## config.mk

```make
export PLATFORM = asap7
export DESIGN_NAME = register_file
export DESIGN_NICKNAME = d
export VERILOG_FILES = /design/src/rtl/register_file.sv
export SDC_FILE = /design/constraint.sdc
export NUM_CORES = 1
export LEC_CHECK = 0
export BUFFER_PORTS_ARGS = -buffer_cell BUFx2_ASAP7_75t_R
export CORE_AREA = 1 1 29.4 40.9
export CORNER = TC
export DETAILED_ROUTE_END_ITERATION = 16
export DIE_AREA = 0 0 30.4 41.9
export PLACE_DENSITY = 0.62
export SLEW_MARGIN = 20
export SYNTH_ARGS = -nofsm -noshare
export SYNTH_HDL_FRONTEND = slang
export SYNTH_SLANG_ARGS = --single-unit
```

## constraint.sdc

```tcl
# times in ps, capacitances in fF
create_clock -name clock -period 335 [get_ports clock]
set_clock_uncertainty 15 [all_clocks]
set_input_delay 50.25 -clock clock [delete_from_list [all_inputs] [get_ports clock]]
set_output_delay 50.25 -clock clock [all_outputs]
set_load 2 [all_outputs]
```

## src/rtl/register_file.sv

```systemverilog
// Multi-entry register file: one synchronous write port, two combinational read ports,
// with optional hardwired-zero entry 0 and optional same-cycle write-to-read forwarding.
module register_file #(
  parameter int WIDTH    = 32,
  parameter int DEPTH    = 16,
  parameter int ADDR_W   = 4,
  parameter bit ZERO_REG = 1'b0,
  parameter bit BYPASS   = 1'b1
) (
  input  logic              clock,
  input  logic              reset,
  input  logic              we,
  input  logic [ADDR_W-1:0] wa,
  input  logic [WIDTH-1:0]  wd,
  input  logic [ADDR_W-1:0] ra,
  input  logic [ADDR_W-1:0] rb,
  output logic [WIDTH-1:0]  rd_a,
  output logic [WIDTH-1:0]  rd_b
);

  logic [DEPTH-1:0][WIDTH-1:0] mem_q, mem_d;
  logic                        wr_ok;

  // A write to entry 0 is dropped when it is hardwired to zero; reset beats any write.
  assign wr_ok = we && !reset && !(ZERO_REG && (wa == '0));

  always_comb begin
    mem_d = mem_q;
    if (reset) mem_d = '0;
    else if (wr_ok) mem_d[wa] = wd;
  end

  always_ff @(posedge clock) begin
    mem_q <= mem_d;
  end

  // Forwarding uses wr_ok, so it is off during reset and for a hardwired entry 0.
  always_comb begin
    rd_a = mem_q[ra];
    rd_b = mem_q[rb];
    if (BYPASS && wr_ok && (wa == ra)) rd_a = wd;
    if (BYPASS && wr_ok && (wa == rb)) rd_b = wd;
    if (ZERO_REG && (ra == '0)) rd_a = '0;
    if (ZERO_REG && (rb == '0)) rd_b = '0;
  end

endmodule
```

==> flow_summary.ini, run 1 <==
[critical_path]
worstSetupEndpointType = primary output
slowest_stage = DFFHQNx1
worstPathRequired_ps = 270
path_cells = BUFx3 > NAND2x1 > OA211x2 > OA33x2 > AO21x1 > OA21x2 > BUFx6f
cp-start-kind = flop
crit_type = reg -> out
worst-path-buf-inv = 2
arrival_ps = 347
critPathMaxStageDelay_ps = 64
worstPathMaxFanout = 3
cp_top_family = compound AO/OA/AOI/OAI gates

[logic_synthesis]
synth_warnings = 1
ys_seq_elements = 512
synth_area_um2 = 446
ys_seq_area_share_pct = 33.5
syn_nets = 3738
synth_cells = 3691
ys_types = 25
synth_area_per_cell_um2 = 0.121

[die]
chipHeight_um = 41.9
dieArea_um2 = 1270
row_count = 147
core_um2 = 1130
start_util_pct = 39.6
io_pins = 111
die_x_um = 30.4

[placed_design]
place_ws_ps = -57.3
dpl_cell_area_um2 = 463
globalplace.congestion = 0.603
place_hpwl_mm = 9.16
port_buffers = 110

[timing]
tns_ps = -3914
hold_viol = 0
finalSetupViolCount = 64
fin_crit_sh_pct = 123
fmax_ghz = 2.43
post-route-min-period_ps = 412
whs_ps = 7.66
drv_slew = 0
max_slew.worst_pin.slew_ps = 159
setup_ws_ps = -77.1
maxSlewHeadroom_pct = 50.4
rsz0062_at_grt = yes

[power]
power_density_nw_per_um2 = 8260
finalPower_mw = 4.14
p_leak_nw = 510
peakVddDrop_v = 0.00596

[layout]
top_register = mem_q
final_cell_mix = OA211x2 (990), NAND2x1 (846), DFFHQNx1 (512)
fin_nets = 3949
drive_above_1_share_pct = 45.8
final_common_cell = OA211x2
largest_registers = mem_q x512
fillers = 5682
n_antenna_cell = 0
syn_to_final_growth_pct = 12.3
final_cell_area_um2 = 501
largest_reg_flops = 512

[route]
wirelength_mm = 14.4
wl_m2_mm = 4.91
wl_per_cell_um = 3.35
drt_first_pass_iters = 5
via_per_inst = 8.97
vias = 38488
drc = 0
drtIter0Drc = 1202
wl_m4_mm = 1.77
ant_nets = 0
route.m3.wl_mm = 7.43

[grt]
overflow = 0
track_usage_pct = 12.9
first_global_vias = 32024
grt_max_degree = 177
grt_pass1_wl_mm = 20.2

[cts]
cts_tree = built
cts_buffer_depth = 3
root_buffer = BUFx8
clock_latency_ps = 104
clock-sinks = 512
h-tree-depth = 1
clk_pin_slew_ps = 18
cts_buffers = 30

[min_path]
hold_class = in -> reg

[run_status]
violations = setup timing
status = complete, but fails checks

[run]
cap_violations = 0
-- kinds of logic after synthesis --
| logic type | synth area share, % |
|---|---|
| AO/OA/AOI/OAI | 35.6 |
| AND/OR/NAND/NOR | 20.5 |
| buffers and inverters | 10.2 |
| flip-flops | 33.5 |
| XOR/XNOR | 0.219 |
-- power breakdown --
group          switching [mW]  leakage (nW)  internal [mW]  total, mW
registers              0.0197           112           1.85       1.86
clock network           0.691          20.1          0.789       1.48
logic                   0.410           378          0.381      0.791
total                    1.12           510           3.01       4.14
-- per-layer routing --
layer  vias to the layer above  global-route usage (%)  share of wire, %
M3                        3111                    28.4                52
M5                           2                    1.95               2.0
M7                           -                       0                 0
M1                       13624                       -                 -
M6                           0                       0                 0
M4                         235                    2.34                12
M2                       21516                    29.7                34
-- synthesized netlist by cell type (all sizes together) --
| cell type | n | area (um^2) |
|---|---|---|
| OR3 | 106 | 9.27 |
| INV | 301 | 13.2 |
| BUF | 426 | 32.1 |
| NOR3 | 1 | 0.160 |
| OA21 | 64 | 6.53 |
| AOI221 | 1 | 0.204 |
| OA211 | 990 | 115 |
| XOR2 | 6 | 0.977 |
| AO211 | 1 | 0.233 |
| AO32 | 1 | 0.117 |
| NAND2 | 846 | 74.0 |
| DFFHQN | 512 | 149 |
| AND4 | 35 | 3.57 |
| AO221 | 33 | 4.81 |
| OR4 | 2 | 0.219 |
| NOR2 | 35 | 3.06 |
| OR2 | 2 | 0.175 |
| AND2 | 10 | 0.991 |
| OA33 | 62 | 9.04 |
| AO21 | 257 | 22.5 |
-- metrics by stage --
| step | utilization [%] | instances |
|---|---|---|
| finish | 44.5 | 4293 |
| global route | 44.5 | 4293 |
| CTS | 44.0 | 4246 |
| detailed placement | 41.1 | 3987 |
| global placement | 41.1 | 3987 |
| floorplan | - | 3691 |
-- path summary, 6_finish.rpt --
kind / startpoint / endpoint / slack (ps) / depth (start not counted)
hold reg to reg: mem_q[385] / mem_q[385] / 67 / 2
setup reg to reg: mem_q[494] / mem_q[494] / 161 / 4
hold / removal: wd[11] / mem_q[491] / 8 / 3
setup / recovery: mem_q[103] / rd_b[7] / -77 / 7
-- layout make-up --
type	instances	area (um^2)	area share, %
Timing Repair Buffer	605	63.0	12.6
Sequential cell	512	149	29.8
Clock buffer	48	12.5	2.49
Inverter	301	13.3	2.65
Multi-Input combinational cell	2452	251	50.2
Clock inverter	7	0.685	0.137
Tap cell	368	10.7	2.14
-- worst min-delay path, stage by stage --
cell	delay [ps]
BUFx2	16
BUFx2	35
OA211x2	39
-- what timing repair did --
action | 4_1_cts | 5_1_grt
hold buffers | 73 | 0
gates resized for setup | 96 | 6
setup buffers | 131 | 43
pin swaps | 150 | 62
endpoints found under the hold margin | 512 | 0
endpoints found under the setup margin | 64 | 64
Power figures use the tool's default switching activity.
==> run 2, diff against run 1 <==
ABC_AREA = 1   (was unset)
CORE_AREA = 1 1 31.7 44.1   (was 1 1 29.4 40.9)
DIE_AREA = 0 0 32.7 45.1   (was 0 0 30.4 41.9)
==> run 2 against run 1 <==
Compared with the run above: sequential cell count did not move; design area rose by 16%; synthesized cell count rose by 21%; total power rose by 7.9%; combinational power rose by 6.7%; critical path type unchanged; global-route usage fell by 1.6 points; count of clock-buffer cells in the layout fell by 3; worst hold slack improved by 7.7 ps; register-to-register slack improved by 20 ps; critical endpoint is now rd_b[8]; sequential share of layout area fell by 4.1 points; the flow still finishes with violations (setup timing).
==> flow_summary.ini, run 2 <==
[route]
ant_nets = 0
via_per_inst = 8.04
top_layer = M5
route.m3.wl_mm = 7.37
wl_per_cell_um = 2.91
wirelength_mm = 14.5
drtIter0Drc = 489
wl_m4_mm = 1.40
drc = 0
wl_m2_mm = 5.45
vias = 39934
drt_first_pass_iters = 7

[timing]
hold_viol = 0
rsz0062_at_grt = yes
finalSetupViolCount = 50
fin_crit_sh_pct = 105
whs_ps = 15.4
max_slew.worst_pin.slew_ps = 202
drv_slew = 0
maxSlewHeadroom_pct = 36.8
fmax_ghz = 2.85
setup_ws_ps = -16.0
post-route-min-period_ps = 351

[cts]
clk_pin_slew_ps = 21
root_buffer = BUFx16f
cts_buffers = 28
h-tree-depth = 1
clock-sinks = 512
clock_latency_ps = 90
cts_buffer_depth = 3
cts_tree = built

[logic_synthesis]
yosys_most_used_dff = DFFHQNx1
synth_area_um2 = 523
synth-xor-area-share_pct = 0.220
synth_comb_area_leader = compound AO/OA/AOI/OAI gates
synth_area_per_cell_um2 = 0.117
async_reset_ff_share_pct = 0
synth_fa_ha_area_share_pct = 0
synth_most_common_cell = AOI21x1
synth_cells = 4449
synthDominantCellAreaShare_pct = 28.6
ys_top_cells_by_count = AOI21x1 (1053), NAND2x1 (644), INVx1 (554), OA21x2 (518), DFFHQNx1 (512)
ys_seq_elements = 512
ys_seq_area_share_pct = 28.6
synth_top_cell_by_area = DFFHQNx1
synthSimpleGateAreaFrac_pct = 14.5
syn_nets = 4496
synth_compound_area_share_pct = 45.5
synthTopCellsByArea = DFFHQNx1 (29%), AOI21x1 (23%), NAND2x1 (11%)
synth_warnings = 1
ys_types = 23

[min_path]
min_from = wd[20]
hold_class = in -> reg
whs_path_depth = 4
holdPathEnd = mem_q[436]

[power]
p_leak_nw = 553
peakVddDrop_v = 0.00757
power_density_nw_per_um2 = 7700

[die]
die_x_um = 32.7
dieArea_um2 = 1470
core_um2 = 1320
row_count = 159
io_pins = 111
chipHeight_um = 45.1
start_util_pct = 39.7

[grt]
first_global_vias = 33993
grt_max_degree = 67
grt_pass1_wl_mm = 21.0
overflow = 0
track_usage_pct = 11.4

[critical_path]
worstPathRequired_ps = 270
r2r-start = mem_q[263]
cp.depth = 7
reg2reg_depth = 4
timing.rr.end = mem_q[263]
worst-path-buf-inv = 2
r2r_slack_ps = 181
crit_type = reg -> out
path_cells = BUFx3 > NOR2x1 > AOI211x1 > OAI21x1 > AOI21x1 > AOI21x1 > BUFx3
critPathMaxStageDelay_ps = 58
cp_top_family = compound AO/OA/AOI/OAI gates
arrival_ps = 286
cp-start-kind = flop
worstPathMaxFanout = 2
slowest_stage = DFFHQNx1
worstSetupEndpointType = primary output

[layout]
fin_nets = 4593
largest_registers = mem_q x512
final_cell_mix = AOI21x1 (1053), NAND2x1 (633), OA21x2 (518)
largest_reg_flops = 512
final_cells = 4964
n_antenna_cell = 0
syn_to_final_growth_pct = 10.9
final_common_cell = AOI21x1
top_register = mem_q
drive_above_1_share_pct = 29.9

[placed_design]
globalplace.congestion = 0.583
numPlacedInstances = 4801
port_buffers = 110
place_hpwl_mm = 9.36

[run_status]
violations = setup timing
status = complete, but fails checks

[run]
cap_violations = 0
## run 2: cell types whose count changed in the layout (fill, tap and decap cells not counted), moves of 196 or more
cell,previous run,this run
OAI21x1,0,221
NAND2x1,846,633
OA21x2,64,518
OA211x2,990,0
INVx2,0,196
AOI21x1,0,1053
## run 2: repair_timing
item / in CTS / in global routing
hold buffers: 3 / 0
cloned: 12 / 8
gates resized for setup: 275 / 97
pin swaps: 142 / 112
setup buffers: 57 / 34
hold endpoints to repair: 4 / 0
setup endpoints to repair: 64 / 64
## run 2: metrics by stage
step / total power [mW] / setup WS [ps] / util (%) / area, um^2 / setup TNS [ps]
finish: 4.46 / -16.0 / 44.0 / 580 / -269
global placement: 2.71 / -21.6 / 41.2 / 543 / -821
floorplan: 2.54 / 40.7 / - / 523 / 0
global route: 4.55 / -27.9 / 44.0 / 580 / -760
CTS: 4.45 / -16.7 / 43.5 / 572 / -390
detailed placement: 2.72 / -19.7 / 41.2 / 543 / -764
## run 2: worst max path at each step
stage	start	end	slack, ps
2_1_floorplan	ra[0]	rd_a[23]	41
3_3_place_gp	ra[0]	rd_a[31]	-22
3_5_place_dp	rb[0]	rd_b[10]	-20
4_1_cts	mem_q[298]	rd_b[10]	-17
5_1_grt	mem_q[456]	rd_a[8]	-28
6_report	mem_q[392]	rd_b[8]	-16
## run 2: worst min-delay path: cells and delay by family
| family | cells | cell delay [ps] |
|---|---|---|
| AO/OA/AOI/OAI | 2 | 35 |
| buffers and inverters | 2 | 47 |
## run 2: routing by layer
| metal | up-vias | track usage [%] |
|---|---|---|
| M7 | - | 0 |
| M6 | 0 | 0 |
| M5 | 0 | 1.45 |
| M4 | 164 | 1.95 |
| M3 | 2250 | 24.3 |
| M2 | 22735 | 27.3 |
| M1 | 14785 | - |
## run 2: power by group
group	internal [mW]	switching [mW]	total [mW]	leakage [nW]
registers	1.85	0.0126	1.86	112
clock network	1.08	0.685	1.76	26.4
logic	0.297	0.546	0.844	415
## run 2: kinds of logic after synthesis
logic type	count (synthesis)
and+or+nand+nor	866
buffers and inverters	983
xor gates and xnor gates	7
DFF	512
AOI/OAI and AO/OA	2081
## run 2: cell type report
| cell class | count | area (um^2) |
|---|---|---|
| clock inverters | 5 | 0.452 |
| flip-flops and latches | 512 | 149 |
| multi-input cells | 2954 | 316 |
| well taps | 398 | 11.6 |
| fillers | 6678 | 737 |
| clock buffers | 45 | 16.1 |
| repair buffers | 493 | 58.2 |
| inverters | 557 | 27.7 |
==> run 3, diff against run 2 <==
CAP_MARGIN = 20   (was unset)
PLACE_DENSITY = 0.6   (was 0.62)
==> run 3 against run 2 <==
Compared with the run above: the flow still finishes with violations (setup timing); design area barely moved; first-iteration DRC count up 20%; die area stayed put; setup slack worse by 2.6 ps; critical path depth increased by 2; total power decreased by 3.2%.
==> flow_summary.ini, run 3 (synthesis gave the netlist of run 2 again) <==
[run_status]
violations = setup timing
status = complete, but fails checks

[route]
drc = 0
via_per_inst = 8.01
wirelength_mm = 14.7
wl_per_cell_um = 2.96
vias = 39818
drt_first_pass_iters = 5
ant_nets = 0
drtIter0Drc = 588

[timing]
rsz0062_at_grt = yes
max_slew.worst_pin.slew_ps = 250
setup_ws_ps = -18.7
tns_ps = -226
fmax_ghz = 2.83
maxSlewHeadroom_pct = 21.7
drv_slew = 0
hold_viol = 0
whs_ps = 9.26
finalSetupViolCount = 39
post-route-min-period_ps = 354
fin_crit_sh_pct = 106

[critical_path]
reg2reg_depth = 4
crit_end = rd_a[25]
slowest_stage = AOI21x1
cpMostUsedCell = AOI21x1
path_cells = BUFx6f > INVx6 > BUFx24 > AOI21x1 > OAI21x1 > AOI21x1 > OAI21x1 > AOI21x1 > BUFx3
worstPathMaxFanout = 44
crit_type = in -> out
r2r_slack_ps = 178
cp_top_family = compound AO/OA/AOI/OAI gates
cp-start-kind = primary input
worstPathRequired_ps = 270
r2r-start = mem_q[398]
worstSetupEndpointType = primary output
arrival_ps = 288
critPathMaxStageDelay_ps = 37
cp.depth = 9
worst-path-buf-inv = 4
startpoint = ra[1]
timing.rr.end = mem_q[398]

[placed_design]
place_hpwl_mm = 9.68
port_buffers = 110
place_ws_ps = -17.9
globalplace.congestion = 0.584

[die]
die_x_um = 32.7
row_count = 159
core_um2 = 1320
start_util_pct = 39.7
dieArea_um2 = 1470
io_pins = 111
chipHeight_um = 45.1

[layout]
drive_above_1_share_pct = 29.3
fin_nets = 4603
largest_registers = mem_q x512
fillers = 6743
final_cell_mix = AOI21x1 (1053), NAND2x1 (638), OA21x2 (518)
n_antenna_cell = 0
top_register = mem_q
final_common_cell = AOI21x1
syn_to_final_growth_pct = 11.0
largest_reg_flops = 512

[cts]
h-tree-depth = 1
root_buffer = BUFx16f
cts_buffer_depth = 3
clk_pin_slew_ps = 17
clock-sinks = 512
cts_tree = built
clock_latency_ps = 87
cts_buffers = 27

[grt]
grt_max_degree = 108
first_global_vias = 33835
grt_pass1_wl_mm = 21.2
track_usage_pct = 11.6
overflow = 0

[power]
peakVddDrop_v = 0.00540
power_density_nw_per_um2 = 7450
p_leak_nw = 553

[min_path]
min_from = wd[13]
hold_class = in -> reg

[run]
cap_violations = 0
[run 3: changes by cell type in the layout (fill, tap and decap cells not counted), sizes merged]
cell  delta
BUF     +13
INV      -3
[run 3: worst min-delay path by stage]
stage | to | slack [ps] | depth (start not counted)
floorplan | mem_q[167] | 55 | 2
global placement | mem_q[35] | 56 | 2
detailed placement | mem_q[35] | 56 | 2
CTS | mem_q[333] | 0.6 | 4
global route | mem_q[333] | 7 | 4
finish | mem_q[333] | 9 | 4
[run 3: worst min-delay path: stages]
cell	delay, ps
BUFx2	15
INVx1	27
AOI21x1	17
OA21x2	17
[run 3: timing repair]
| action | CTS | global route |
|---|---|---|
| gates cloned | 5 | 4 |
| resized for setup | 236 | 80 |
| setup endpoints to repair | 64 | 64 |
| hold endpoints to repair | 5 | 8 |
| setup buffers | 49 | 38 |
| hold buffers | 5 | 1 |
| pin swaps | 149 | 147 |
[run 3: stage by stage]
| step | std cells | utilization [%] | power (mW) | area [um^2] |
|---|---|---|---|---|
| 3_5_place_dp | 4819 | 41.5 | 2.74 | 546 |
| 6_report | 4974 | 44.1 | 4.32 | 580 |
| 3_3_place_gp | 4819 | 41.5 | 2.74 | 546 |
| 5_1_grt | 4974 | 44.1 | 4.41 | 580 |
| 4_1_cts | 4927 | 43.4 | 4.31 | 571 |
| 2_1_floorplan | 4449 | - | 2.54 | 523 |
[run 3: metal layers]
layer  wire length (um)  GRT usage (%)  up-vias
M1                    -              -    14806
M2                 5710           28.2    22717
M3                 7540           24.8     2176
M4                 1290           1.63      119
M5                  177           1.09        0
M6                    0              0        0
M7                    0              0        -
[run 3: cell type report]
class / instances / area [um^2] / area share (%)
multi-input combinational: 2954 / 316 / 54.5
sequential: 512 / 149 / 25.7
timing repair buffer: 504 / 61.4 / 10.6
inverter: 557 / 27.2 / 4.70
clock buffer: 47 / 14.4 / 2.48
tap: 398 / 11.6 / 2.00
clock inverter: 2 / 0.146 / 0.0251
[run 3: report_power, final]
group          internal [mW]  leakage [nW]  switching (mW)
clock network          0.938          22.8           0.670
logic                  0.311           418           0.547
registers               1.84           112          0.0123
